Note: the PDK is modified. The flow below ran on IHP SG13G2 with a modified .lib file, in which the cells' delays, pin capacitances and power were randomly rescaled. The results are therefore not those of the original IHP SG13G2. The other PDK files (.lef, .gds, wire RC) are unchanged.

==> config.mk <==
export PLATFORM = ihp-sg13g2
export DESIGN_NAME = gbe_tx_arbiter
export DESIGN_NICKNAME = d
export VERILOG_FILES = /design/src/rtl/gbe_tx_arb_pkg.sv /design/src/rtl/rr_arbiter.sv /design/src/rtl/gbe_tx_arbiter.sv
export SDC_FILE = /design/constraint.sdc
export NUM_CORES = 1
export LEC_CHECK = 0
export BUFFER_PORTS_ARGS = -buffer_cell sg13g2_buf_2
export CORE_MARGIN = 20
export CORE_UTILIZATION = 52
export CTS_BUF_LIST = sg13g2_buf_2
export CTS_CLUSTER_DIAMETER = 120
export DETAILED_ROUTE_END_ITERATION = 10
export GPL_TIMING_DRIVEN = 0
export LIB_FILES = /design/modified/sg13g2_stdcell_typ_1p20V_25C.lib
export PLACE_DENSITY = 0.89
export SKIP_CTS_REPAIR_TIMING = 1
export SLEW_MARGIN = 40
export SYNTH_ARGS = -nofsm -noshare
export SYNTH_HDL_FRONTEND = slang
export SYNTH_SLANG_ARGS = --single-unit
==> constraint.sdc <==
create_clock -name clk -period 1.3 [get_ports clk]
set_input_delay 0.26 -clock clk [delete_from_list [all_inputs] [get_ports clk]]
set_output_delay 0.26 -clock clk [all_outputs]
set_load 0.05 [all_outputs]
==> src/rtl/gbe_tx_arb_pkg.sv <==
// Shared types and widths for the 10GbE transmit arbiter.
package gbe_tx_arb_pkg;

    localparam int WORD_W = 64;
    localparam int IP_W   = 32;
    localparam int PORT_W = 16;

    typedef enum logic [1:0] {
        IDLE = 2'd0,
        XFER = 2'd1,
        DROP = 2'd2
    } state_t;

endpackage

==> src/rtl/rr_arbiter.sv <==
// Round-robin one-hot picker: the first set request at or after ptr, wrapping.
module rr_arbiter #(
    parameter  int NUM_REQ = 4,
    localparam int PTR_W   = $clog2(NUM_REQ)
) (
    input  logic [NUM_REQ-1:0] req,
    input  logic [PTR_W-1:0]   ptr,
    output logic [NUM_REQ-1:0] grant,
    output logic [PTR_W-1:0]   grant_idx,
    output logic               any
);

    logic [PTR_W:0]   sum;
    logic [PTR_W-1:0] idx;

    always_comb begin
        grant     = '0;
        grant_idx = '0;
        any       = 1'b0;
        sum       = '0;
        idx       = '0;
        for (int k = 0; k < NUM_REQ; k++) begin
            sum = {1'b0, ptr} + (PTR_W+1)'(k);
            if (sum >= (PTR_W+1)'(NUM_REQ))
                sum = sum - (PTR_W+1)'(NUM_REQ);
            idx = sum[PTR_W-1:0];
            if (!any && req[idx]) begin
                any        = 1'b1;
                grant[idx] = 1'b1;
                grant_idx  = idx;
            end
        end
    end

endmodule

==> src/rtl/gbe_tx_arbiter.sv <==
// Round-robin packet arbiter feeding the 10GbE core; oversize frames are cut and the tail dropped.
// Define GBE_TX_ARB_STATS_EN to add per-requester pkt_count outputs.
module gbe_tx_arbiter
    import gbe_tx_arb_pkg::*;
#(
    parameter int NUM_REQ   = 4,
    parameter int MAX_WORDS = 1024
) (
    input  logic                       clk,
    input  logic                       rst,
    input  logic [NUM_REQ-1:0]         req_valid,
    input  logic [WORD_W*NUM_REQ-1:0]  req_data,
    input  logic [NUM_REQ-1:0]         req_eof,
    output logic [NUM_REQ-1:0]         req_ready,
    input  logic [IP_W*NUM_REQ-1:0]    cfg_dest_ip,
    input  logic [PORT_W*NUM_REQ-1:0]  cfg_dest_port,
    output logic                       tx_valid,
    output logic                       tx_end_of_frame,
    output logic [WORD_W-1:0]          tx_data,
    output logic [IP_W-1:0]            tx_dest_ip,
    output logic [PORT_W-1:0]          tx_dest_port,
    input  logic                       tx_afull,
    input  logic                       tx_overflow,
    output logic [NUM_REQ-1:0]         grant,
    output logic                       len_err,
    output logic                       ovf_err
`ifdef GBE_TX_ARB_STATS_EN
    ,
    output logic [32*NUM_REQ-1:0]      pkt_count
`endif
);

    localparam int PTR_W = $clog2(NUM_REQ);
    localparam int CNT_W = $clog2(MAX_WORDS + 1);

    state_t             state, state_nxt;
    logic [PTR_W-1:0]   ptr, owner;
    logic [CNT_W-1:0]   word_cnt;
    logic [NUM_REQ-1:0] rr_grant;
    logic [PTR_W-1:0]   rr_idx;
    logic               rr_any;
    logic               accept, own_valid, own_eof, last_slot;
    logic [WORD_W-1:0]  own_data;

    rr_arbiter #(.NUM_REQ(NUM_REQ)) u_rr (
        .req       (req_valid),
        .ptr       (ptr),
        .grant     (rr_grant),
        .grant_idx (rr_idx),
        .any       (rr_any)
    );

    assign own_valid = req_valid[owner];
    assign own_eof   = req_eof[owner];
    assign own_data  = req_data[owner*WORD_W +: WORD_W];
    assign last_slot = (word_cnt == CNT_W'(MAX_WORDS - 1));

    always_ff @(posedge clk) begin
        if (rst) state <= IDLE;
        else     state <= state_nxt;
    end

    always_comb begin
        state_nxt = state;
        req_ready = '0;
        accept    = 1'b0;
        case (state)
            IDLE: if (rr_any) state_nxt = XFER;
            XFER: begin
                req_ready = grant & {NUM_REQ{!tx_afull}};
                accept    = own_valid && !tx_afull;
                if (accept) begin
                    if (own_eof)        state_nxt = IDLE;
                    else if (last_slot) state_nxt = DROP;
                end
            end
            // tail of an oversize frame is swallowed even while the core is backpressuring
            DROP: begin
                req_ready = grant;
                accept    = own_valid;
                if (accept && own_eof) state_nxt = IDLE;
            end
            default: state_nxt = IDLE;
        endcase
    end

    always_ff @(posedge clk) begin
        if (rst) begin
            grant           <= '0;
            owner           <= '0;
            ptr             <= '0;
            word_cnt        <= '0;
            tx_valid        <= 1'b0;
            tx_end_of_frame <= 1'b0;
            tx_data         <= '0;
            tx_dest_ip      <= '0;
            tx_dest_port    <= '0;
            len_err         <= 1'b0;
            ovf_err         <= 1'b0;
        end else begin
            tx_valid        <= 1'b0;
            tx_end_of_frame <= 1'b0;
            if (tx_overflow) ovf_err <= 1'b1;
            case (state)
                IDLE: if (rr_any) begin
                    grant        <= rr_grant;
                    owner        <= rr_idx;
                    ptr          <= (rr_idx == PTR_W'(NUM_REQ - 1)) ? '0 : rr_idx + 1'b1;
                    tx_dest_ip   <= cfg_dest_ip[rr_idx*IP_W +: IP_W];
                    tx_dest_port <= cfg_dest_port[rr_idx*PORT_W +: PORT_W];
                    word_cnt     <= '0;
                end
                XFER: if (accept) begin
                    tx_valid        <= 1'b1;
                    tx_data         <= own_data;
                    tx_end_of_frame <= own_eof || last_slot;
                    word_cnt        <= word_cnt + 1'b1;
                    if (!own_eof && last_slot) len_err <= 1'b1;
                    if (own_eof) grant <= '0;
                end
                DROP: if (accept && own_eof) grant <= '0;
                default: ;
            endcase
        end
    end

`ifdef GBE_TX_ARB_STATS_EN
    always_ff @(posedge clk) begin
        if (rst)
            pkt_count <= '0;
        else if (state == XFER && accept && (own_eof || last_slot))
            pkt_count[owner*32 +: 32] <= pkt_count[owner*32 +: 32] + 32'd1;
    end
`endif

endmodule

==> ihp-sg13g2_excerpts/config.mk <==
# From ihp-sg13g2/config.mk (excerpt)
# The design's config.mk overrides what is set with ?=.
export DONT_USE_CELLS += \
sg13g2_lgcp_1 \
sg13g2_sighold \
sg13g2_slgcp_1 \
sg13g2_dfrbp_2
export IO_PLACER_V ?= Metal2
export IO_PLACER_H ?= Metal3
export MIN_ROUTING_LAYER    ?= Metal2
export MAX_ROUTING_LAYER    ?= Metal5
==> ihp-sg13g2_excerpts/tech.lef <==
# From ihp-sg13g2/lef/sg13g2_tech.lef (excerpt)
LAYER Metal2
  TYPE ROUTING ;
  DIRECTION VERTICAL ;
  PITCH 0.48 ;
  WIDTH 0.20 ;
END Metal2
LAYER Metal3
  TYPE ROUTING ;
  DIRECTION HORIZONTAL ;
  PITCH 0.42 ;
  WIDTH 0.20 ;
END Metal3
LAYER Metal4
  TYPE ROUTING ;
  DIRECTION VERTICAL ;
  PITCH 0.48 ;
  WIDTH 0.20 ;
END Metal4
LAYER Metal5
  TYPE ROUTING ;
  DIRECTION HORIZONTAL ;
  PITCH 0.42 ;
  WIDTH 0.20 ;
END Metal5
# From ihp-sg13g2/lef/sg13g2_stdcell.lef (excerpt)
SITE CoreSite
  CLASS CORE ;
  SIZE 0.48 BY 3.78 ;
END CoreSite
==> ihp-sg13g2_excerpts/setRC.tcl <==
# From ihp-sg13g2/setRC.tcl (excerpt)
# kohm/um and pF/um, for estimates until the routed wires are extracted.
set_layer_rc -layer Metal2 -resistance 2.53519E-03 -capacitance 1.69121E-04
set_layer_rc -layer Metal3 -resistance 1.54329E-03 -capacitance 1.82832E-04
set_layer_rc -layer Metal4 -resistance 6.31424E-04 -capacitance 1.66454E-04
set_layer_rc -layer Metal5 -resistance 6.84051E-04 -capacitance 8.57431E-05
set_wire_rc -signal -resistance 2.07259E-03 -capacitance 1.73072E-04
set_wire_rc -clock -resistance 2.48603E-03 -capacitance 1.44812E-04
==> ihp-sg13g2_excerpts/modified/cells.lib <==
/* Modified .lib (not the original IHP SG13G2 values) */
/* Excerpt of the modified library that the flow read. It holds, for a selection of cell families,
   the type with the most total area after synthesis of run 1. It also covers part of the worst
   setup path after layout of run 1. Delay tables are given for some arcs of that path, cut to the
   rows and columns near its slews and loads. Of an arc's conditions, only those that set its delay
   on the path are kept. Further tables are examples, with their first few index points only.
   Everything else is left out. */
/* /design/modified/sg13g2_stdcell_typ_1p20V_25C.lib (modified) */
library (sg13g2_stdcell_typ_1p20V_25C) {
  delay_model : table_lookup;
  capacitive_load_unit (1,pf);
  leakage_power_unit : "1pW";
  time_unit : "1ns";
  voltage_unit : "1V";
  nom_voltage : 1.2;
  power_lut_template (POWER_7x7ds1) {
    variable_1 : input_transition_time;
    variable_2 : total_output_net_capacitance;
  }
  lu_table_template (TIMING_DELAY_7x7ds1) {
    variable_1 : input_net_transition;
    variable_2 : total_output_net_capacitance;
  }
  power_lut_template (passive_POWER_7x1ds1) {
    variable_1 : input_transition_time;
  }
  cell (sg13g2_a21oi_1) {
    area : 9.072;
    cell_leakage_power : 192.321;
    pin (Y) {
      direction : "output";
      function : "!((A1*A2)+B1)";
      max_capacitance : 0.3;
    }
    pin (A1) {
      direction : "input";
      capacitance : 0.00253169;
      rise_capacitance : 0.00250817;
      fall_capacitance : 0.00255521;
    }
    pin (A2) {
      direction : "input";
      capacitance : 0.00256157;
      rise_capacitance : 0.00260049;
      fall_capacitance : 0.00252265;
    }
    pin (B1) {
      direction : "input";
      capacitance : 0.00241776;
      rise_capacitance : 0.00247699;
      fall_capacitance : 0.00235854;
    }
  }
  cell (sg13g2_a221oi_1) {
    area : 14.5152;
    pin (Y) {
      direction : "output";
      function : "!((A1*A2)+(B1*B2)+C1)";
      max_capacitance : 0.3;
      timing () {
        related_pin : "B1";
        timing_sense : negative_unate;
        timing_type : combinational;
        when : "(A1 * !A2 * B2 * !C1)";
        cell_rise (TIMING_DELAY_7x7ds1) {
          index_1 ("0.0186, 0.0966, 0.174");
          index_2 ("0.001, 0.0234");
          values ( \
            "0.0524896, 0.162928", \
            "0.0671578, 0.179273", \
            "0.0778723, 0.193554" \
          );
        }
      }
    }
    pin (A1) {
      direction : "input";
      capacitance : 0.0024919;
      rise_capacitance : 0.00247065;
      fall_capacitance : 0.00251315;
    }
    pin (A2) {
      direction : "input";
      capacitance : 0.00252207;
      rise_capacitance : 0.00256264;
      fall_capacitance : 0.00248152;
    }
    pin (B1) {
      direction : "input";
      capacitance : 0.00245661;
      rise_capacitance : 0.00244962;
      fall_capacitance : 0.00246359;
    }
    pin (B2) {
      direction : "input";
      capacitance : 0.0025373;
      rise_capacitance : 0.00259161;
      fall_capacitance : 0.00248299;
    }
    pin (C1) {
      direction : "input";
      capacitance : 0.00239896;
      rise_capacitance : 0.00246403;
      fall_capacitance : 0.00233388;
    }
  }
  cell (sg13g2_and3_1) {
    area : 12.7008;
    cell_leakage_power : 262.525;
    pin (X) {
      direction : "output";
      function : "(A*B*C)";
      max_capacitance : 0.3;
      timing () {
        related_pin : "A";
        timing_sense : positive_unate;
        timing_type : combinational;
        cell_rise (TIMING_DELAY_7x7ds1) {
          index_1 ("0.0186, 0.0966, 0.174");
          index_2 ("0.001, 0.0234");
          values ( \
            "0.0728193, 0.134061", \
            "0.098577, 0.160233", \
            "0.117328, 0.180227" \
          );
        }
      }
    }
    pin (A) {
      direction : "input";
      capacitance : 0.00284001;
      rise_capacitance : 0.00283203;
      fall_capacitance : 0.00284797;
    }
    pin (B) {
      direction : "input";
      capacitance : 0.00281614;
      rise_capacitance : 0.00286331;
      fall_capacitance : 0.00276896;
    }
    pin (C) {
      direction : "input";
      capacitance : 0.00282518;
      rise_capacitance : 0.0028858;
      fall_capacitance : 0.00276455;
    }
  }
  cell (sg13g2_buf_1) {
    area : 7.2576;
    cell_leakage_power : 125.761;
    pin (X) {
      direction : "output";
      function : "A";
      max_capacitance : 0.3;
    }
    pin (A) {
      direction : "input";
      capacitance : 0.00226339;
      rise_capacitance : 0.00229273;
      fall_capacitance : 0.00223405;
    }
  }
  cell (sg13g2_buf_4) {
    area : 14.5152;
    pin (X) {
      direction : "output";
      function : "A";
      max_capacitance : 1.2;
      timing () {
        related_pin : "A";
        timing_sense : positive_unate;
        timing_type : combinational;
        cell_rise (TIMING_DELAY_7x7ds1) {
          index_1 ("0.0186, 0.0966");
          index_2 ("0.001, 0.0936");
          values ( \
            "0.053147, 0.109854", \
            "0.0844215, 0.142015" \
          );
        }
      }
    }
    pin (A) {
      direction : "input";
      capacitance : 0.00370215;
      rise_capacitance : 0.0038592;
      fall_capacitance : 0.00354511;
    }
  }
  cell (sg13g2_dfrbpq_1) {
    area : 48.9888;
    cell_leakage_power : 806.615;
    pin (Q) {
      direction : "output";
      function : "IQ";
      max_capacitance : 0.3;
      timing () {
        related_pin : "CLK";
        timing_sense : non_unate;
        timing_type : rising_edge;
        cell_rise (TIMING_DELAY_7x7ds1) {
          index_1 ("0.0186, 0.0966");
          index_2 ("0.001, 0.0234");
          values ( \
            "0.0922241, 0.130718", \
            "0.114391, 0.153224" \
          );
        }
      }
    }
    pin (CLK) {
      direction : "input";
      capacitance : 0.00235423;
      rise_capacitance : 0.00252395;
      fall_capacitance : 0.00215622;
      internal_power () {
        rise_power (passive_POWER_7x1ds1) {
          index_1 ("0.0186, 0.0966, 0.174");
          values ( \
            "0.0113782, 0.0109803, 0.0110075" \
          );
        }
      }
    }
    pin (D) {
      direction : "input";
      capacitance : 0.00120668;
      rise_capacitance : 0.0011981;
      fall_capacitance : 0.00121526;
    }
    pin (RESET_B) {
      direction : "input";
      capacitance : 0.00432366;
      rise_capacitance : 0.0043321;
      fall_capacitance : 0.00431662;
    }
    ff (IQ,IQN) {
      clear : "RESET_B'";
      clocked_on : "CLK";
      next_state : "D";
    }
  }
  cell (sg13g2_inv_1) {
    area : 5.4432;
    cell_leakage_power : 65.5233;
    pin (Y) {
      direction : "output";
      function : "!(A)";
      max_capacitance : 0.3;
      timing () {
        related_pin : "A";
        timing_sense : negative_unate;
        timing_type : combinational;
        cell_rise (TIMING_DELAY_7x7ds1) {
          index_1 ("0.0186, 0.0966, 0.174");
          index_2 ("0.001, 0.0234");
          values ( \
            "0.0135727, 0.056032", \
            "0.02629, 0.0840701", \
            "0.0326431, 0.10628" \
          );
        }
      }
    }
    pin (A) {
      direction : "input";
      capacitance : 0.00283878;
      rise_capacitance : 0.00289001;
      fall_capacitance : 0.00278755;
    }
  }
  cell (sg13g2_mux4_1) {
    area : 38.1024;
    cell_leakage_power : 637.016;
    pin (X) {
      direction : "output";
      function : "(A0*(!S0*!S1))+(A1*(S0*!S1))+(A2*(!S0*S1))+(A3*(S0*S1))";
      max_capacitance : 0.3;
      timing () {
        related_pin : "A0";
        timing_sense : positive_unate;
        timing_type : combinational;
        cell_rise (TIMING_DELAY_7x7ds1) {
          index_1 ("0.0186, 0.0966, 0.174");
          index_2 ("0.001, 0.0234, 0.039");
          values ( \
            "0.098995, 0.156366, 0.188742", \
            "0.122721, 0.180189, 0.212578", \
            "0.142562, 0.200713, 0.233117" \
          );
        }
      }
      internal_power () {
        related_pin : "S1";
        rise_power (POWER_7x7ds1) {
          index_1 ("0.0186, 0.0966, 0.174");
          index_2 ("0.001, 0.0234");
          values ( \
            "0.00803139, 0.00835452", \
            "0.00834826, 0.00873965", \
            "0.00864197, 0.00893799" \
          );
        }
      }
    }
    pin (A0) {
      direction : "input";
      capacitance : 0.0027824;
      rise_capacitance : 0.00282588;
      fall_capacitance : 0.00273892;
    }
    pin (A1) {
      direction : "input";
      capacitance : 0.00275974;
      rise_capacitance : 0.00280055;
      fall_capacitance : 0.00271894;
    }
    pin (A2) {
      direction : "input";
      capacitance : 0.00278105;
      rise_capacitance : 0.0028228;
      fall_capacitance : 0.0027393;
    }
    pin (A3) {
      direction : "input";
      capacitance : 0.00284281;
      rise_capacitance : 0.00288339;
      fall_capacitance : 0.00280222;
    }
    pin (S0) {
      direction : "input";
      capacitance : 0.00824878;
      rise_capacitance : 0.00983066;
      fall_capacitance : 0.0066669;
    }
    pin (S1) {
      direction : "input";
      capacitance : 0.00501805;
      rise_capacitance : 0.0050733;
      fall_capacitance : 0.0049628;
    }
  }
  cell (sg13g2_nand2_1) {
    area : 7.2576;
    cell_leakage_power : 139.742;
    pin (Y) {
      direction : "output";
      function : "!(A*B)";
      max_capacitance : 0.3;
      internal_power () {
        related_pin : "B";
        rise_power (POWER_7x7ds1) {
          index_1 ("0.0186, 0.0966, 0.174");
          index_2 ("0.001, 0.0234, 0.039");
          values ( \
            "0.00140025, 0.00150616, 0.00148844", \
            "0.00129074, 0.00140844, 0.00141217", \
            "0.00137425, 0.00136417, 0.00139081" \
          );
        }
      }
    }
    pin (A) {
      direction : "input";
      capacitance : 0.00294365;
      rise_capacitance : 0.00298619;
      fall_capacitance : 0.0029011;
    }
    pin (B) {
      direction : "input";
      capacitance : 0.00303768;
      rise_capacitance : 0.00315795;
      fall_capacitance : 0.0029174;
    }
  }
  cell (sg13g2_nand3b_1) {
    area : 12.7008;
    pin (Y) {
      direction : "output";
      function : "!(!A_N*B*C)";
      max_capacitance : 0.3;
      timing () {
        related_pin : "A_N";
        timing_sense : positive_unate;
        timing_type : combinational;
        cell_rise (TIMING_DELAY_7x7ds1) {
          index_1 ("0.0186, 0.0966");
          index_2 ("0.001, 0.0234, 0.039");
          values ( \
            "0.0367883, 0.080065, 0.109097", \
            "0.0591925, 0.102893, 0.132024" \
          );
        }
      }
    }
    pin (A_N) {
      direction : "input";
      capacitance : 0.00226701;
      rise_capacitance : 0.00229757;
      fall_capacitance : 0.00223644;
    }
    pin (B) {
      direction : "input";
      capacitance : 0.00303255;
      rise_capacitance : 0.00314037;
      fall_capacitance : 0.00292473;
    }
    pin (C) {
      direction : "input";
      capacitance : 0.00304964;
      rise_capacitance : 0.00317337;
      fall_capacitance : 0.0029259;
    }
  }
  cell (sg13g2_nor2_1) {
    area : 7.2576;
    cell_leakage_power : 143.458;
    pin (Y) {
      direction : "output";
      function : "!(A+B)";
      max_capacitance : 0.3;
    }
    pin (A) {
      direction : "input";
      capacitance : 0.00361841;
      rise_capacitance : 0.00358449;
      fall_capacitance : 0.00365232;
    }
    pin (B) {
      direction : "input";
      capacitance : 0.00347368;
      rise_capacitance : 0.0035614;
      fall_capacitance : 0.00338595;
    }
  }
  cell (sg13g2_nor2b_1) {
    area : 9.072;
    pin (Y) {
      direction : "output";
      function : "!(A+!B_N)";
      max_capacitance : 0.3;
      timing () {
        related_pin : "A";
        timing_sense : negative_unate;
        timing_type : combinational;
        cell_fall (TIMING_DELAY_7x7ds1) {
          index_1 ("0.0966, 0.174");
          index_2 ("0.001, 0.0234, 0.039");
          values ( \
            "0.0284323, 0.0790601, 0.103807", \
            "0.0359577, 0.101739, 0.130794" \
          );
        }
      }
    }
    pin (A) {
      direction : "input";
      capacitance : 0.00347894;
      rise_capacitance : 0.00356688;
      fall_capacitance : 0.003391;
    }
    pin (B_N) {
      direction : "input";
      capacitance : 0.00269646;
      rise_capacitance : 0.00273239;
      fall_capacitance : 0.00266053;
    }
  }
  cell (sg13g2_o21ai_1) {
    area : 9.072;
    cell_leakage_power : 236.817;
    pin (Y) {
      direction : "output";
      function : "!((A1+A2)*B1)";
      max_capacitance : 0.3;
      timing () {
        related_pin : "A1";
        timing_sense : negative_unate;
        timing_type : combinational;
        cell_rise (TIMING_DELAY_7x7ds1) {
          index_1 ("0.0186, 0.0966");
          index_2 ("0.001, 0.0234, 0.039");
          values ( \
            "0.0681783, 0.2281, 0.337604", \
            "0.0972553, 0.261153, 0.370945" \
          );
        }
      }
    }
    pin (A1) {
      direction : "input";
      capacitance : 0.00323669;
      rise_capacitance : 0.00332561;
      fall_capacitance : 0.00314776;
    }
    pin (A2) {
      direction : "input";
      capacitance : 0.00320698;
      rise_capacitance : 0.00338644;
      fall_capacitance : 0.00302751;
    }
    pin (B1) {
      direction : "input";
      capacitance : 0.00308124;
      rise_capacitance : 0.00316764;
      fall_capacitance : 0.00299485;
    }
  }
  cell (sg13g2_or3_1) {
    area : 12.7008;
    cell_leakage_power : 184.104;
    pin (X) {
      direction : "output";
      function : "(A+B+C)";
      max_capacitance : 0.3;
      timing () {
        related_pin : "A";
        timing_sense : positive_unate;
        timing_type : combinational;
        cell_rise (TIMING_DELAY_7x7ds1) {
          index_1 ("0.0186, 0.0966, 0.174");
          index_2 ("0.001, 0.0234");
          values ( \
            "0.0587463, 0.120299", \
            "0.0959522, 0.157864", \
            "0.121247, 0.184153" \
          );
        }
      }
    }
    pin (A) {
      direction : "input";
      capacitance : 0.00264611;
      rise_capacitance : 0.00265691;
      fall_capacitance : 0.00263533;
    }
    pin (B) {
      direction : "input";
      capacitance : 0.00257818;
      rise_capacitance : 0.00261567;
      fall_capacitance : 0.0025407;
    }
    pin (C) {
      direction : "input";
      capacitance : 0.00245114;
      rise_capacitance : 0.00254938;
      fall_capacitance : 0.00235292;
    }
  }
  cell (sg13g2_tiehi) {
    area : 7.2576;
    cell_leakage_power : 75.4859;
    pin (L_HI) {
      direction : "output";
      function : "1";
    }
  }
  cell (sg13g2_xnor2_1) {
    area : 14.5152;
    cell_leakage_power : 276.569;
    pin (Y) {
      direction : "output";
      function : "!(A^B)";
      max_capacitance : 0.3;
      timing () {
        related_pin : "A";
        timing_sense : non_unate;
        timing_type : combinational;
        cell_rise (TIMING_DELAY_7x7ds1) {
          index_1 ("0.0186, 0.0966, 0.174");
          index_2 ("0.001, 0.0234, 0.039");
          values ( \
            "0.0495005, 0.169638, 0.251476", \
            "0.0745634, 0.198911, 0.28108", \
            "0.090133, 0.224194, 0.307073" \
          );
        }
      }
    }
    pin (A) {
      direction : "input";
      capacitance : 0.00511583;
      rise_capacitance : 0.00514603;
      fall_capacitance : 0.00508563;
    }
    pin (B) {
      direction : "input";
      capacitance : 0.00463036;
      rise_capacitance : 0.00464975;
      fall_capacitance : 0.00461098;
    }
  }
}
# results with the modified .lib
# --- Cells and area after synthesis of run 1, for the excerpt's cell types ---
synth_cell_usage:
  columns: ["cell", "n", "total_area_um2"]
  rows:
  - ["dfrbpq_1", 137, 6711.5]
  - ["mux4_1", 66, 2514.8]
  - ["nand2_1", 194, 1408.0]
  - ["a21oi_1", 132, 1197.5]
  - ["o21ai_1", 106, 961.6]
  - ["a221oi_1", 53, 769.3]
  - ["and3_1", 50, 635.0]
  - ["nand3b_1", 48, 609.6]
  - ["buf_1", 58, 420.9]
  - ["inv_1", 55, 299.4]
  - ["buf_4", 19, 275.8]
  - ["nor2_1", 17, 123.4]
  - ["or3_1", 7, 88.9]
  - ["nor2b_1", 5, 45.4]
  - ["xnor2_1", 3, 43.5]
  - ["tiehi", 1, 7.3]
  - ["types not in the excerpt (16)", 141, 1482.3]
  - ["total", 1092, 17594.1]

# --- Worst setup path after layout of run 1, arc by arc ---
# With extracted wires. A load is pins plus wire; the timer also models wire resistance, so a delay can differ from the table's value at that load.
layout_path_start:
  path_kind: "register to register"
  launch_clock_arrival_ns: 0.3049
layout_arcs:
  columns: ["cell", "pins", "edges", "wire_delay_in_ns", "in_slew_ns", "load_pF", "cell_delay_ns"]
  rows:
  - ["dfrbpq_1", "CLK -> Q", "rise -> rise", 0.0000, 0.0452, 0.0083, 0.1123]
  - ["buf_4", "A -> X", "rise -> rise", 0.0001, 0.0257, 0.0122, 0.0628]
  - ["buf_1", "A -> X", "rise -> rise", 0.0001, 0.0221, 0.0329, 0.1072]
  - ["nor2b_1", "A -> Y", "rise -> fall", 0.0004, 0.1046, 0.0032, 0.0344]
  - ["a221oi_1", "C1 -> Y", "fall -> rise", 0.0000, 0.0221, 0.0043, 0.0478]
  - ["buf_4", "A -> X", "rise -> rise", 0.0000, 0.0672, 0.0221, 0.0855]
  - ["buf_2", "A -> X", "rise -> rise", 0.0000, 0.0297, 0.0588, 0.1100]
  - ["buf_8", "A -> X", "rise -> rise", 0.0029, 0.0948, 0.0112, 0.0727]
  - ["buf_2", "A -> X", "rise -> rise", 0.0000, 0.0171, 0.0556, 0.1023]
  - ["buf_2", "A -> X", "rise -> rise", 0.0006, 0.0898, 0.0126, 0.0811]
  - ["buf_1", "A -> X", "rise -> rise", 0.0001, 0.0290, 0.0363, 0.1167]
  - ["nand3_1", "C -> Y", "rise -> fall", 0.0002, 0.1149, 0.0128, 0.1087]
  - ["a221oi_1", "B1 -> Y", "fall -> rise", 0.0003, 0.0890, 0.0028, 0.0746]
  - ["nand3b_1", "A_N -> Y", "rise -> rise", 0.0000, 0.0582, 0.0028, 0.0516]
layout_path_end:
  t_arrival_ns: 1.4774
  t_required_ns: 1.5403
  slack_ns: 0.0630

# results with the modified .lib
==> summary.md, run 1 <==
| Metric | Value |
|---|---|
| Status | complete, but fails checks |
| Failing checks | max-fanout violations |
| Mean Syn Cell Area | between 15 and 20 um2 |
| Worst setup EP type | flip-flop |
| Reg-to-reg setup timing slack | roughly 0.063 ns |
| Pwr Total | roughly 12 mW |
| Final instance area | between 20000 and 30000 um2 |
| I/O Pins | 584 |
| Via count | approximately 12000 |
| DRC | 0 |
| Placed insts | about 1900 |
| Final Util | between 70% and 80% |
| LEAKAGE | 858 nW |
| Slew HR | about nine tenths |
| GRT Residual Overflow | 0 |
| GRT Util Overall | 17.0% |
| First-pass GRT wire length | around 95000 um |
| Setup tns final | 0 ns |
| Port buffer count | about 580 |
| GPL Wtd Cong | between 0.7 and 0.8 |
| CTS Buf Count | 49 |
| Metal2 WL | roughly 32000 um |
| Drt pass-1 iters | 5 |
| CTS tree | built |
| Hold Crit Depth | 3 |
| Routed length on Metal3 | 29700 um |
| Max-fanout violation count | 1 |
| Family with the most delay on the worst path | buffers and inverters |
| Metal3 usage in global routing | a little over a quarter |
| Crit path buffers/inverters | 8 |
| Worst Hold Class | primary input to flip-flop |
| Data required, critical path | roughly 1.5 ns |
| Dominant synthesized flop cell | dfrbpq_1 |
| CTS clk-pin slew, worst paths | around 0.050 ns |
| Register area | 6710 um2 |
| Post-synthesis sequential area ratio | a little under two fifths |
| # nets final | roughly 2400 |
| Die height | between 200 and 250 um |
| Finish-stage setup viols | 0 |
| Top post-synthesis cells by area | dfrbpq_1 (38%), mux4_1 (14%), nand2_1 (8.0%) |
| Worst R2R Start | ptr[1]$_SDFFE_PP0P_ |
| Setup Skew | ~0.022 ns |
| Reg2Reg Capture Point | tx_dest_ip[5]$_SDFFE_PP0P_ |
| Count leader, synth | nand2_1 |
| Root buffer cell | buf_2 |
| DR WL/cell | around 34 um |
| Worst path max stage delay | ~0.12 ns |
| Cell mode on critical path | buf_2 |
| Minimum clock period | 1.24 ns |
| TAP cells | 0 |
| Slew Viols, Final | 0 |
| Worst skew pair latency | 0.32 ns |
| Area share of the largest cell type after synthesis | 38.1% |
| Pwr Density | just under 500 nW/um2 |
| Drt initial violations | between 800 and 900 |
| Synth Instances | ~1100 |
| Crit-path max FO | 8 |
| Gr busiest metal | Metal2 |
| Longest Clk Path Bufs | 3 |
| Hold path endpoint | ovf_err$_SDFFE_PP0P_ |
| Distinct cell type count of the synthesized netlist | 32 |
| RSZ-0062 raised after global routing | no |
| Max Cap Viol | 0 |
| Synth warnings | 1 |
| Multi-input gate area | 9280 um2 |
| Mapped Area | between 15000 and 20000 um2 |
| Vias in the first global route | 11800 |
| Pre-CTS WS | -0.304 ns |
| Metal4 Resource Use GR | between 1.5 and 2% |
| Setup CP Type | flip-flop to flip-flop |
| GRT Metal2 Usage | about two fifths |
| Synth top cells by count | nand2_1 (194), dfrbpq_1 (137), a21oi_1 (132), o21ai_1 (106), mux4_1 (66) |
| Post-synth top area cell | dfrbpq_1 |
| CP Launch Type | flip-flop |
| Share of layout cells above drive strength 1 | between 30% and 40% |
| Initial antenna violation count | 0 |
| R2R depth | 13 |
| Routed vias/inst | 6.09 |
| CTS sink cnt | approximately 140 |
| Hold wc startpoint | tx_overflow |
| Final worst path period share | between 90 and 100% |
| Hold slack | just over 0.07 ns |
| DR WL Metal4 | about 5600 um |
| Tightest Pin Transition | 0.287 ns |
| Max Clock Freq | 808 MHz |
| Fillers | between 1000 and 1500 |
| Cell Count, Final, Fillers Out | 1973 |
| Placed Instance Area | about 25000 um2 |
| FP Rows | 47 |
| Antenna diode count | 0 |
| Placeable Area | 32600 um2 |
| # H-tree levels | 5 |
| CP Data Arrival Time | roughly 1.5 ns |
| Die area | about 50000 um2 |
| DRT antenna net count | 0 |
| Routed WL | between 60000 and 70000 um |
| Max IR drop VDD | between 15000 and 20000 uV |
| Die span in x | around 220 um |
| Starting density of the core | between 50% and 60% |
| Hold violation count in the final report | 0 |
| P&R area growth vs syn | 43.1% |
| Pin count of the biggest net entering global routing | 17 |
| Dpl hpwl | a little under 60000 um |
| Slowest CP cell | buf_1 |
| Flops & latches, synth | around 140 |
| Cell chain of the critical path | buf_4 -> buf_1 -> nor2b_1 -> a221oi_1 -> buf_4 -> buf_2 -> buf_8 -> buf_2 -> buf_2 -> buf_1 -> nand3_1 -> a221oi_1 -> nand3b_1 |
| Final worst slack | 0.0630 ns |
cell usage in the layout, fill, tap and decap left out, types with 2 or more instances in the layout:
master / instances
o21ai_1: 106
tiehi: 137
nor2b_1: 5
dfrbpq_1: 137
and2_1: 13
a22oi_1: 3
nand4_1: 2
or3_1: 7
nand3b_1: 48
nor2_1: 17
nor2_2: 2
mux4_1: 66
a21oi_1: 132
xnor2_1: 3
inv_1: 55
buf_2: 696
and4_1: 2
nand2b_1: 5
and3_1: 50
nor3_1: 2
nand2_1: 194
nand3_1: 56
buf_4: 19
a221oi_1: 53
buf_1: 147
buf_8: 10
layer usage:
| layer | vias to the layer above | share of wire [%] |
|---|---|---|
| Metal4 | 14 | 8.4 |
| Metal3 | 668 | 44 |
| Metal1 | 5720 | - |
| Metal2 | 5616 | 47 |
| Metal5 | - | 0.25 |
cell families (layout without fill, tap and decap cells):
family / Yosys count / in the layout / share of synthesized area [%]
other cells: 1 / 137 / 0.0413
flops: 137 / 137 / 38.1
compound gates: 294 / 294 / 16.8
buf+inv: 182 / 927 / 9.06
mux: 67 / 67 / 14.4
simple gates: 407 / 407 / 21.2
xor+xnor: 4 / 4 / 0.330
worst register-to-register path, stage by stage, from the launching register on:
cell	delay, ns
dfrbpq_1	0.11
buf_4	0.06
buf_1	0.11
nor2b_1	0.03
a221oi_1	0.05
buf_4	0.09
buf_2	0.11
buf_8	0.08
buf_2	0.10
buf_2	0.08
buf_1	0.12
nand3_1	0.11
a221oi_1	0.07
nand3b_1	0.05
worst max-delay path by stage:
stage	startpoint	to	slack, ns	cells after the start
after floorplan	rst	tx_dest_ip[0]$_SDFFE_PP0P_	0.35	9
after global placement	rst	tx_dest_ip[5]$_SDFFE_PP0P_	0.19	9
after detailed placement	req_valid[2]	tx_dest_ip[19]$_SDFFE_PP0P_	-0.30	13
after CTS	ptr[1]$_SDFFE_PP0P_	tx_dest_ip[19]$_SDFFE_PP0P_	-0.12	13
after global routing	ptr[1]$_SDFFE_PP0P_	tx_dest_ip[3]$_SDFFE_PP0P_	0.0004	13
final	ptr[1]$_SDFFE_PP0P_	tx_dest_ip[5]$_SDFFE_PP0P_	0.06	13
power breakdown:
part / total [mW] / internal (mW) / switching, mW
clock: 2.17 / 1.10 / 1.07
combinational: 3.75 / 1.74 / 2.01
sequential: 6.47 / 6.35 / 0.119
total: 12.4 / 9.19 / 3.20
final cells by class:
class,count,area share [%]
tie,137,3.95
multi-input combinational,772,36.9
inverter,55,1.19
clock buffer,58,2.09
buffer,127,5.15
timing repair buffer,687,24.1
sequential,137,26.7
state kept, by name (all words and copies together) (netlist names):
name	count
state	2
tx_dest_ip	32
ovf_err	1
tx_valid	1
tx_dest_port	16
word_cnt	11
owner	2
tx_end_of_frame	1
len_err	1
ptr	2
grant	4
tx_data	64
Note: power is estimated with default switching activity, not from simulation.
==> run 2, diff against run 1 <==
--- a/config.mk
+++ b/config.mk
@@ -7,15 +7,17 @@
 export LEC_CHECK = 0
 export BUFFER_PORTS_ARGS = -buffer_cell sg13g2_buf_2
 export CORE_MARGIN = 20
-export CORE_UTILIZATION = 52
+export CORE_UTILIZATION = 51
 export CTS_BUF_LIST = sg13g2_buf_2
 export CTS_CLUSTER_DIAMETER = 120
 export DETAILED_ROUTE_END_ITERATION = 10
 export GPL_TIMING_DRIVEN = 0
 export LIB_FILES = /design/modified/sg13g2_stdcell_typ_1p20V_25C.lib
-export PLACE_DENSITY = 0.89
+export MAX_ROUTING_LAYER = Metal4
+export PLACE_DENSITY = 0.9
 export SKIP_CTS_REPAIR_TIMING = 1
 export SLEW_MARGIN = 40
 export SYNTH_ARGS = -nofsm -noshare
 export SYNTH_HDL_FRONTEND = slang
+export SYNTH_HIERARCHICAL = 1
 export SYNTH_SLANG_ARGS = --single-unit
# results with the modified .lib
==> summary.md, run 2 <==
| Metric | Value |
|---|---|
| Internal power | 9.12 mW (was 9.19 mW) |
| Top post-synthesis cells by area | dfrbpq_1 (42%), mux4_1 (27%), nand2_1 (11%) (was dfrbpq_1 (38%), mux4_1 (14%), nand2_1 (8.0%)) |
| Dpl hpwl | 53400 um (was 58000 um) |
| Slowest CP cell | buf_1 (unchanged) |
| Pre-CTS WS | -0.227 ns (was -0.304 ns) |
| Post-synth top area cell | dfrbpq_1 (unchanged) |
| Longest Clk Path Bufs | 3 (unchanged) |
| CTS clk-pin slew, worst paths | 0.04 ns (was 0.05 ns) |
| Area share of the largest cell type after synthesis | 42.2% (was 38.1%) |
| Worst path max stage delay | 0.25 ns (was 0.12 ns) |
| Placeable Area | 30000 um2 (was 32600 um2) |
| Routed WL | 62200 um (was 67100 um) |
| Flops & latches, synth | 137 (unchanged) |
| Setup tns final | 0 ns (unchanged) |
| GPL Wtd Cong | 0.941 (was 0.707) |
| Initial antenna violation count | 0 (unchanged) |
| CTS tree | built (unchanged) |
| TAP cells | 0 (unchanged) |
| Comb pwr share | 28.6% (was 30.3%) |
| Crit-path max FO | 8 (unchanged) |
| Die span in x | 216 um (was 224 um) |
| Data required, critical path | 1.53 ns (was 1.54 ns) |
| Slew HR | 88.2% (was 88.5%) |
| Worst Hold Class | primary input to flip-flop (unchanged) |
| Clock power frac | 18.1% (was 17.5%) |
| CP Data Arrival Time | 1.46 ns (was 1.48 ns) |
| Failing checks | max-fanout violations (unchanged) |
| Share of layout cells above drive strength 1 | 42.0% (was 36.9%) |
| Mapped Area | 15900 um2 (was 17600 um2) |
| Dominant synthesized flop cell | dfrbpq_1 (unchanged) |
| RSZ-0062 raised after global routing | no (unchanged) |
| Top flop regs | tx_data (64), tx_dest_ip (32), tx_dest_port (16) (unchanged) |
| R2R depth | 8 (was 13) |
| DRT antenna net count | 0 (unchanged) |
| Max-fanout violation count | 1 (unchanged) |
| Routed vias/inst | 6.05 (was 6.09) |
| Setup Skew | 0.0231 ns (was 0.0218 ns) |
| Via count | 10000 (was 12000) |
| Commonest non-fill, non-tap cell in the layout | buf_2 (unchanged) |
| Distinct cell type count of the synthesized netlist | 32 (unchanged) |
| Sw Share | 23.2% (was 25.8%) |
| Max Clock Freq | 816 MHz (was 808 MHz) |
| Minimum clock period | 1.23 ns (was 1.24 ns) |
| Root buffer cell | buf_2 (unchanged) |
| Finish-stage setup viols | 0 (unchanged) |
| Fillers | 1244 (was 1418) |
| Drt initial violations | 727 (was 805) |
| Final worst path period share | 94.2% (was 95.2%) |
| Worst setup startpoint | owner[0]$_SDFFE_PP0P_ (was ptr[1]$_SDFFE_PP0P_) |
| Pwr Density | 512 nW/um2 (was 492 nW/um2) |
| Hold path endpoint | ovf_err$_SDFFE_PP0P_ (unchanged) |
| Starting density of the core | 53.0% (was 54.0%) |
| First-pass GRT wire length | 86800 um (was 95300 um) |
| Hold wc startpoint | tx_overflow (unchanged) |
| Synth Instances | 816 (was 1092) |
| Max Cap Viol | 0 (unchanged) |
| Drt pass-1 iters | 4 (was 5) |
| Hold violation count in the final report | 0 (unchanged) |
| GRT Util Overall | 23.4% (was 17.0%) |
| Commonest non-fill, non-tap cells in the layout | buf_2 (677), nand2_1 (237), dfrbpq_1 (137), tiehi (137), a21oi_1 (127) (was buf_2 (696), nand2_1 (194), buf_1 (147), dfrbpq_1 (137), tiehi (137)) |
| Family with the most delay on the worst path | buffers and inverters (unchanged) |
| CTS sink cnt | 137 (unchanged) |
| Max IR drop VDD | 6430 uV (was 18800 uV) |
| Worst skew pair latency | 0.31 ns (was 0.32 ns) |
| Worst setup EP type | flip-flop (unchanged) |
| Mean Syn Cell Area | 19.5 um2 (was 16.1 um2) |
| Count leader, synth | nand2_1 (unchanged) |
| Crit path buffers/inverters | 5 (was 8) |
| Sw power | 2.76 mW (was 3.20 mW) |
| # nets final | 2113 (was 2426) |
| Top reg by flops | tx_data (unchanged) |
| DR WL/cell | 37.5 um (was 34.0 um) |
| Port buffer count | 582 (was 578) |
| # H-tree levels | 5 (unchanged) |
| Reg2Reg Capture Point | tx_data[63]$_SDFFE_PP0P_ (was tx_dest_ip[5]$_SDFFE_PP0P_) |
| Antenna diode count | 0 (unchanged) |
| Synth warnings | 4 (was 1) |
| Cell chain of the critical path | buf_8 -> buf_4 -> buf_1 -> buf_2 -> buf_1 -> mux4_1 -> nand2_1 -> a21oi_1 (was buf_4 -> buf_1 -> nor2b_1 -> a221oi_1 -> buf_4 -> buf_2 -> buf_8 -> buf_2 -> buf_2 -> buf_1 -> nand3_1 -> a221oi_1 -> nand3b_1) |
| P&R area growth vs syn | 46.0% (was 43.1%) |
| Die area | 46900 um2 (was 50200 um2) |
| Hold Crit Depth | 3 (unchanged) |
| Final worst slack | 0.0748 ns (was 0.0630 ns) |
| Slew Viols, Final | 0 (unchanged) |
| LEAKAGE | 788 nW (was 858 nW) |
| Vias in the first global route | 10100 (was 11800) |
| Post-synthesis sequential area ratio | 42.2% (was 38.1%) |
| Worst R2R Start | owner[0]$_SDFFE_PP0P_ (was ptr[1]$_SDFFE_PP0P_) |
| Reg power frac | 53.3% (was 52.2%) |
| Max reg flops | 64 (unchanged) |
| Pin count of the biggest net entering global routing | 17 (unchanged) |
| GRT Residual Overflow | 0 (unchanged) |
| Tightest Pin Transition | 0.295 ns (was 0.287 ns) |
| CTS Buf Count | 49 (unchanged) |
| Cell mode on critical path | buf_1 (was buf_2) |
| FP Rows | 45 (was 47) |
| Multi-input gate area | 8270 um2 (was 9280 um2) |
| CP Launch Type | flip-flop (unchanged) |
| Register area | 6710 um2 (unchanged) |
| Die height | 216 um (was 224 um) |
| Synth top cells by count | nand2_1 (237), dfrbpq_1 (137), a21oi_1 (127), mux4_1 (114), buf_1 (35) (was nand2_1 (194), dfrbpq_1 (137), a21oi_1 (132), o21ai_1 (106), mux4_1 (66)) |
| I/O Pins | 584 (unchanged) |
| Reg-to-reg setup timing slack | 0.07 ns (was 0.06 ns) |
| DRC | 0 (unchanged) |
| Setup CP Type | flip-flop to flip-flop (unchanged) |
| Status | complete, but fails checks (unchanged) |
[run 2: cell count changes in the layout (fill, tap and decap cells not counted), moves of 19 or more]
cell,before,now
mux4_1,66,114
nand2_1,194,237
inv_1,55,16
o21ai_1,106,16
a221oi_1,53,6
buf_2,696,677
nand3b_1,48,2
and3_1,50,4
buf_1,147,95
nand3_1,56,7
[run 2: area by class of cell]
cell class,count,area share (%)
clock buffers,58,2.27
inverters,16,0.376
flip-flops and latches,137,28.9
tie cells,137,4.29
multi-input cells,581,35.7
repair buffers,651,25.0
plain buffers,80,3.46
[run 2: cell families after synthesis]
logic type / Yosys count / share of synthesized area (%)
mux: 118 / 27.8
flops: 137 / 42.2
xor+xnor: 1 / 0.0914
simple gates: 309 / 15.1
buf+inv: 97 / 5.64
compound gates: 153 / 9.05
other cells: 1 / 0.0457
[run 2: per-layer routing]
layer / wire (um) / global-route usage [%] / vias to the layer above
Metal1: - / - / 4708
Metal2: 30700 / 41.5 / 4736
Metal3: 26200 / 25.7 / 602
Metal4: 5240 / 2.08 / 0
Metal5: 0 / - / -
[run 2: worst max-delay path by stage]
| stage | to | slack [ns] | cells past startpoint |
|---|---|---|---|
| after floorplan | tx_dest_port[1]$_SDFFE_PP0P_ | 0.32 | 8 |
| after global placement | tx_dest_ip[25]$_SDFFE_PP0P_ | 0.03 | 9 |
| after detailed placement | tx_dest_ip[24]$_SDFFE_PP0P_ | -0.23 | 11 |
| after CTS | tx_dest_ip[24]$_SDFFE_PP0P_ | -0.03 | 10 |
| after global routing | tx_data[5]$_SDFFE_PP0P_ | 0.02 | 8 |
| final | tx_data[63]$_SDFFE_PP0P_ | 0.07 | 8 |
[run 2: power groups by stage]
stage / Sequential, mW / Clock (mW) / Combinational, mW
after floorplan: 6.80 / 0 / 1.61
after global placement: 6.38 / 0 / 3.17
after detailed placement: 6.40 / 0 / 3.33
after CTS: 6.33 / 2.13 / 3.34
after global routing: 6.34 / 2.34 / 3.56
final: 6.33 / 2.15 / 3.39
[run 2: tightest hold or removal path, cell delays in order]
cell    delay (ns)
buf_2         0.04
nor2_1        0.04
nor2_1        0.02
[run 2: per-stage QoR]
step	instances	util, %	hold WS [ns]	area, um2	total power, mW
global route	1660	77.4	0.0217	23200	12.2
finish	1660	77.4	0.0788	23200	11.9
CTS	1661	77.4	0.0581	23200	11.8
detailed placement	1603	75.6	0.162	22700	9.73
global placement	1534	73.9	0.157	22200	9.55
floorplan	952	-	0.155	16900	8.42
==> run 3, diff against run 2 <==
--- a/config.mk
+++ b/config.mk
@@ -5,9 +5,10 @@
 export SDC_FILE = /design/constraint.sdc
 export NUM_CORES = 1
 export LEC_CHECK = 0
+export ABC_AREA = 1
 export BUFFER_PORTS_ARGS = -buffer_cell sg13g2_buf_2
 export CORE_MARGIN = 20
-export CORE_UTILIZATION = 51
+export CORE_UTILIZATION = 53
 export CTS_BUF_LIST = sg13g2_buf_2
 export CTS_CLUSTER_DIAMETER = 120
 export DETAILED_ROUTE_END_ITERATION = 10
# results with the modified .lib
==> summary.md, run 3 <==
| Metric | Value |
|---|---|
| Status | complete, but fails checks (unchanged) |
| Failing checks | max-fanout violations (unchanged) |
| Worst Hold Class | primary input to flip-flop (unchanged) |
| Max Cap Viol | 0 (unchanged) |
| Port buffer count | 582 (unchanged) |
| Commonest non-fill, non-tap cells in the layout | buf_2 (657), a21oi_1 (224), nor2_1 (166), buf_1 (153), inv_1 (143) (was buf_2 (677), nand2_1 (237), dfrbpq_1 (137), tiehi (137), a21oi_1 (127)) |
| Setup Skew | 0.0215 ns (was 0.0231 ns) |
| Worst R2R Start | ptr[0]$_SDFFE_PP0P_ (was owner[0]$_SDFFE_PP0P_) |
| GRT Util Overall | 24.3% (was 23.4%) |
| Placeable Area | 33400 um2 (was 30000 um2) |
| CP Launch Type | flip-flop (unchanged) |
| CP Data Arrival Time | 1.49 ns (was 1.46 ns) |
| Post-synth top area cell | dfrbpq_1 (unchanged) |
| Hold wc startpoint | tx_overflow (unchanged) |
| GRT Residual Overflow | 0 (unchanged) |
| Dominant synthesized flop cell | dfrbpq_1 (unchanged) |
| I/O Pins | 584 (unchanged) |
| Die area | 50400 um2 (was 46900 um2) |
| Max IR drop VDD | 14900 uV (was 6430 uV) |
| Worst skew pair latency | 0.33 ns (was 0.31 ns) |
| Vias in the first global route | 12700 (was 10100) |
| Distinct cell type count of the synthesized netlist | 32 (unchanged) |
| CTS sink cnt | 137 (unchanged) |
| Root buffer cell | buf_2 (unchanged) |
| Tightest Pin Transition | 0.232 ns (was 0.295 ns) |
| DRT antenna net count | 0 (unchanged) |
| Slew Viols, Final | 0 (unchanged) |
| CTS Buf Count | 49 (unchanged) |
| DRC | 0 (unchanged) |
| CTS tree | built (unchanged) |
| Pwr Total | 27.4 mW (was 11.9 mW) |
| Final Util | 78.0% (was 77.4%) |
| Dpl hpwl | 59900 um (was 53400 um) |
| Count leader, synth | a21oi_1 (was nand2_1) |
| Drt pass-1 iters | 5 (was 4) |
| Placed Instance Area | 25000 um2 (was 22700 um2) |
| DR WL/cell | 32.3 um (was 37.5 um) |
| Cell chain of the critical path | buf_16 -> buf_8 -> nand2_2 -> nand2_2 -> inv_2 -> nand2_2 -> nor2_2 -> a21oi_1 -> a21oi_2 -> nand2b_2 -> buf_8 -> buf_4 -> buf_8 -> buf_1 -> buf_4 -> a21oi_1 -> a21oi_1 -> nor2_2 -> a21oi_2 -> nor2_2 (was buf_8 -> buf_4 -> buf_1 -> buf_2 -> buf_1 -> mux4_1 -> nand2_1 -> a21oi_1) |
| P&R area growth vs syn | 44.2% (was 46.0%) |
| FP Rows | 48 (was 45) |
| Die height | 224 um (was 216 um) |
| Longest Clk Path Bufs | 3 (unchanged) |
| Flops & latches, synth | 137 (unchanged) |
| Critical path depth | 20 (was 8) |
| Top reg by flops | tx_data (unchanged) |
| Commonest non-fill, non-tap cell in the layout | buf_2 (unchanged) |
| Slew HR | 90.7% (was 88.2%) |
| Crit-path max FO | 8 (unchanged) |
| Top post-synthesis cells by area | dfrbpq_1 (37%), a21oi_1 (12%), mux2_1 (11%) (was dfrbpq_1 (42%), mux4_1 (27%), nand2_1 (11%)) |
| Max-fanout violation count | 1 (unchanged) |
| Max reg flops | 64 (unchanged) |
| Worst path max stage delay | 0.14 ns (was 0.25 ns) |
| Hold path endpoint | ovf_err$_SDFFE_PP0P_ (unchanged) |
| Synth Instances | 1294 (was 816) |
| RSZ-0062 raised after global routing | yes (was no) |
| R2R depth | 20 (was 8) |
| # H-tree levels | 5 (unchanged) |
| Pwr Density | 1050 nW/um2 (was 512 nW/um2) |
| # nets final | 2633 (was 2113) |
| Pin count of the biggest net entering global routing | 17 (unchanged) |
| Mean Syn Cell Area | 13.9 um2 (was 19.5 um2) |
| Synth top cells by count | a21oi_1 (231), nor2_1 (169), inv_1 (144), dfrbpq_1 (137), mux2_1 (112) (was nand2_1 (237), dfrbpq_1 (137), a21oi_1 (127), mux4_1 (114), buf_1 (35)) |
| Setup CP Type | flip-flop to flip-flop (unchanged) |
| Post-synthesis sequential area ratio | 37.2% (was 42.2%) |
| Initial antenna violation count | 0 (unchanged) |
| Share of layout cells above drive strength 1 | 35.8% (was 42.0%) |
| Die span in x | 224 um (was 216 um) |
| Synth warnings | 4 (unchanged) |
| LEAKAGE | 887 nW (was 788 nW) |
| Slowest CP cell | dfrbpq_2 (was buf_1) |
| Minimum clock period | 1.26 ns (was 1.23 ns) |
| Mapped Area | 18000 um2 (was 15900 um2) |
| Hold Crit Depth | 3 (unchanged) |
| GPL Wtd Cong | 1.01 (was 0.941) |
| Via count | 13300 (was 10000) |
| Max Clock Freq | 796 MHz (was 816 MHz) |
| Antenna diode count | 0 (unchanged) |
| Drt initial violations | 1089 (was 727) |
| Starting density of the core | 54.1% (was 53.0%) |
| Reg2Reg Capture Point | tx_dest_ip[27]$_SDFFE_PP0P_ (was tx_data[63]$_SDFFE_PP0P_) |
| Routed vias/inst | 6.09 (was 6.05) |
| Finish-stage setup viols | 0 (unchanged) |
| Family with the most delay on the worst path | buffers and inverters (unchanged) |
| Crit path buffers/inverters | 8 (was 5) |
| Data required, critical path | 1.54 ns (was 1.53 ns) |
| Hold violation count in the final report | 0 (unchanged) |
| Area share of the largest cell type after synthesis | 37.2% (was 42.2%) |
| Final instance area | 26000 um2 (was 23200 um2) |
| Top flop regs | tx_data (64), tx_dest_ip (32), tx_dest_port (16) (unchanged) |
| CTS clk-pin slew, worst paths | 0.04 ns (about the same) |
| Reg-to-reg setup timing slack | 0.04 ns (was 0.07 ns) |
| TAP cells | 0 (unchanged) |
| First-pass GRT wire length | 99100 um (was 86800 um) |
| Final worst path period share | 96.6% (was 94.2%) |
| Routed WL | 70500 um (was 62200 um) |
| Worst setup EP type | flip-flop (unchanged) |
run 3: how the worst max path moves through the flow:
stage	startpoint	to	slack [ns]
3_3_place_gp	req_valid[2]	tx_dest_ip[29]$_SDFFE_PP0P_	-0.11
5_1_grt	ptr[0]$_SDFFE_PP0P_	tx_dest_port[9]$_SDFFE_PP0P_	-0.02
2_1_floorplan	req_valid[1]	tx_dest_ip[30]$_SDFFE_PP0P_	0.18
4_1_cts	ptr[0]$_SDFFE_PP0P_	tx_dest_ip[23]$_SDFFE_PP0P_	-0.43
6_report	ptr[0]$_SDFFE_PP0P_	tx_dest_ip[27]$_SDFFE_PP0P_	0.04
3_5_place_dp	ptr[0]$_SDFFE_PP0P_	tx_dest_ip[30]$_SDFFE_PP0P_	-0.42
run 3: power breakdown:
group	switching, mW	internal, mW
combinational	9.87	6.96
clock	1.05	1.10
sequential	0.515	7.90
run 3: cell type report:
| type | instances | area [um2] |
|---|---|---|
| multi-input combinational | 896 | 9360 |
| fill | 1417 | 7340 |
| sequential | 137 | 6720 |
| timing repair buffer | 693 | 6340 |
| buffer | 107 | 1210 |
| tie | 137 | 994 |
| inverter | 152 | 865 |
| clock buffer | 58 | 526 |
run 3: kinds of logic (layout without fill, tap and decap cells):
group / after synthesis / count (layout) / share of synthesized area [%]
and+or+nand+nor: 420 / 420 / 19.6
AOI/OAI and AO/OA: 364 / 364 / 20.7
buffers and inverters: 260 / 1010 / 11.2
DFF: 137 / 137 / 37.2
muxes: 112 / 112 / 11.3
other: 1 / 137 / 0.0402
run 3: per-stage QoR:
stage	hold WS, ns	std cells	worst slack [ns]	setup TNS (ns)
2_1_floorplan	0.150	1430	0.180	0
3_3_place_gp	0.157	2012	-0.113	-1.37
3_5_place_dp	0.164	2113	-0.423	-18.39
4_1_cts	0.0467	2171	-0.434	-18.78
5_1_grt	0.0154	2180	-0.0183	-0.0520
6_report	0.0665	2180	0.0436	0
run 3: worst register-to-register path, delay by kind of cell (launching register included):
| family | cells | stage delay (ns) |
|---|---|---|
| buf+inv | 8 | 0.52 |
| compound gates | 5 | 0.23 |
| simple gates | 7 | 0.29 |
| flops | 1 | 0.14 |
run 3: layer usage:
metal / wire, um / part of all wire [%] / GRT usage (%)
Metal2: 32900 / 47 / 42.7
Metal4: 5960 / 8.4 / 0.938
Metal3: 31700 / 45 / 28.2
Metal5: 0 / 0 / -
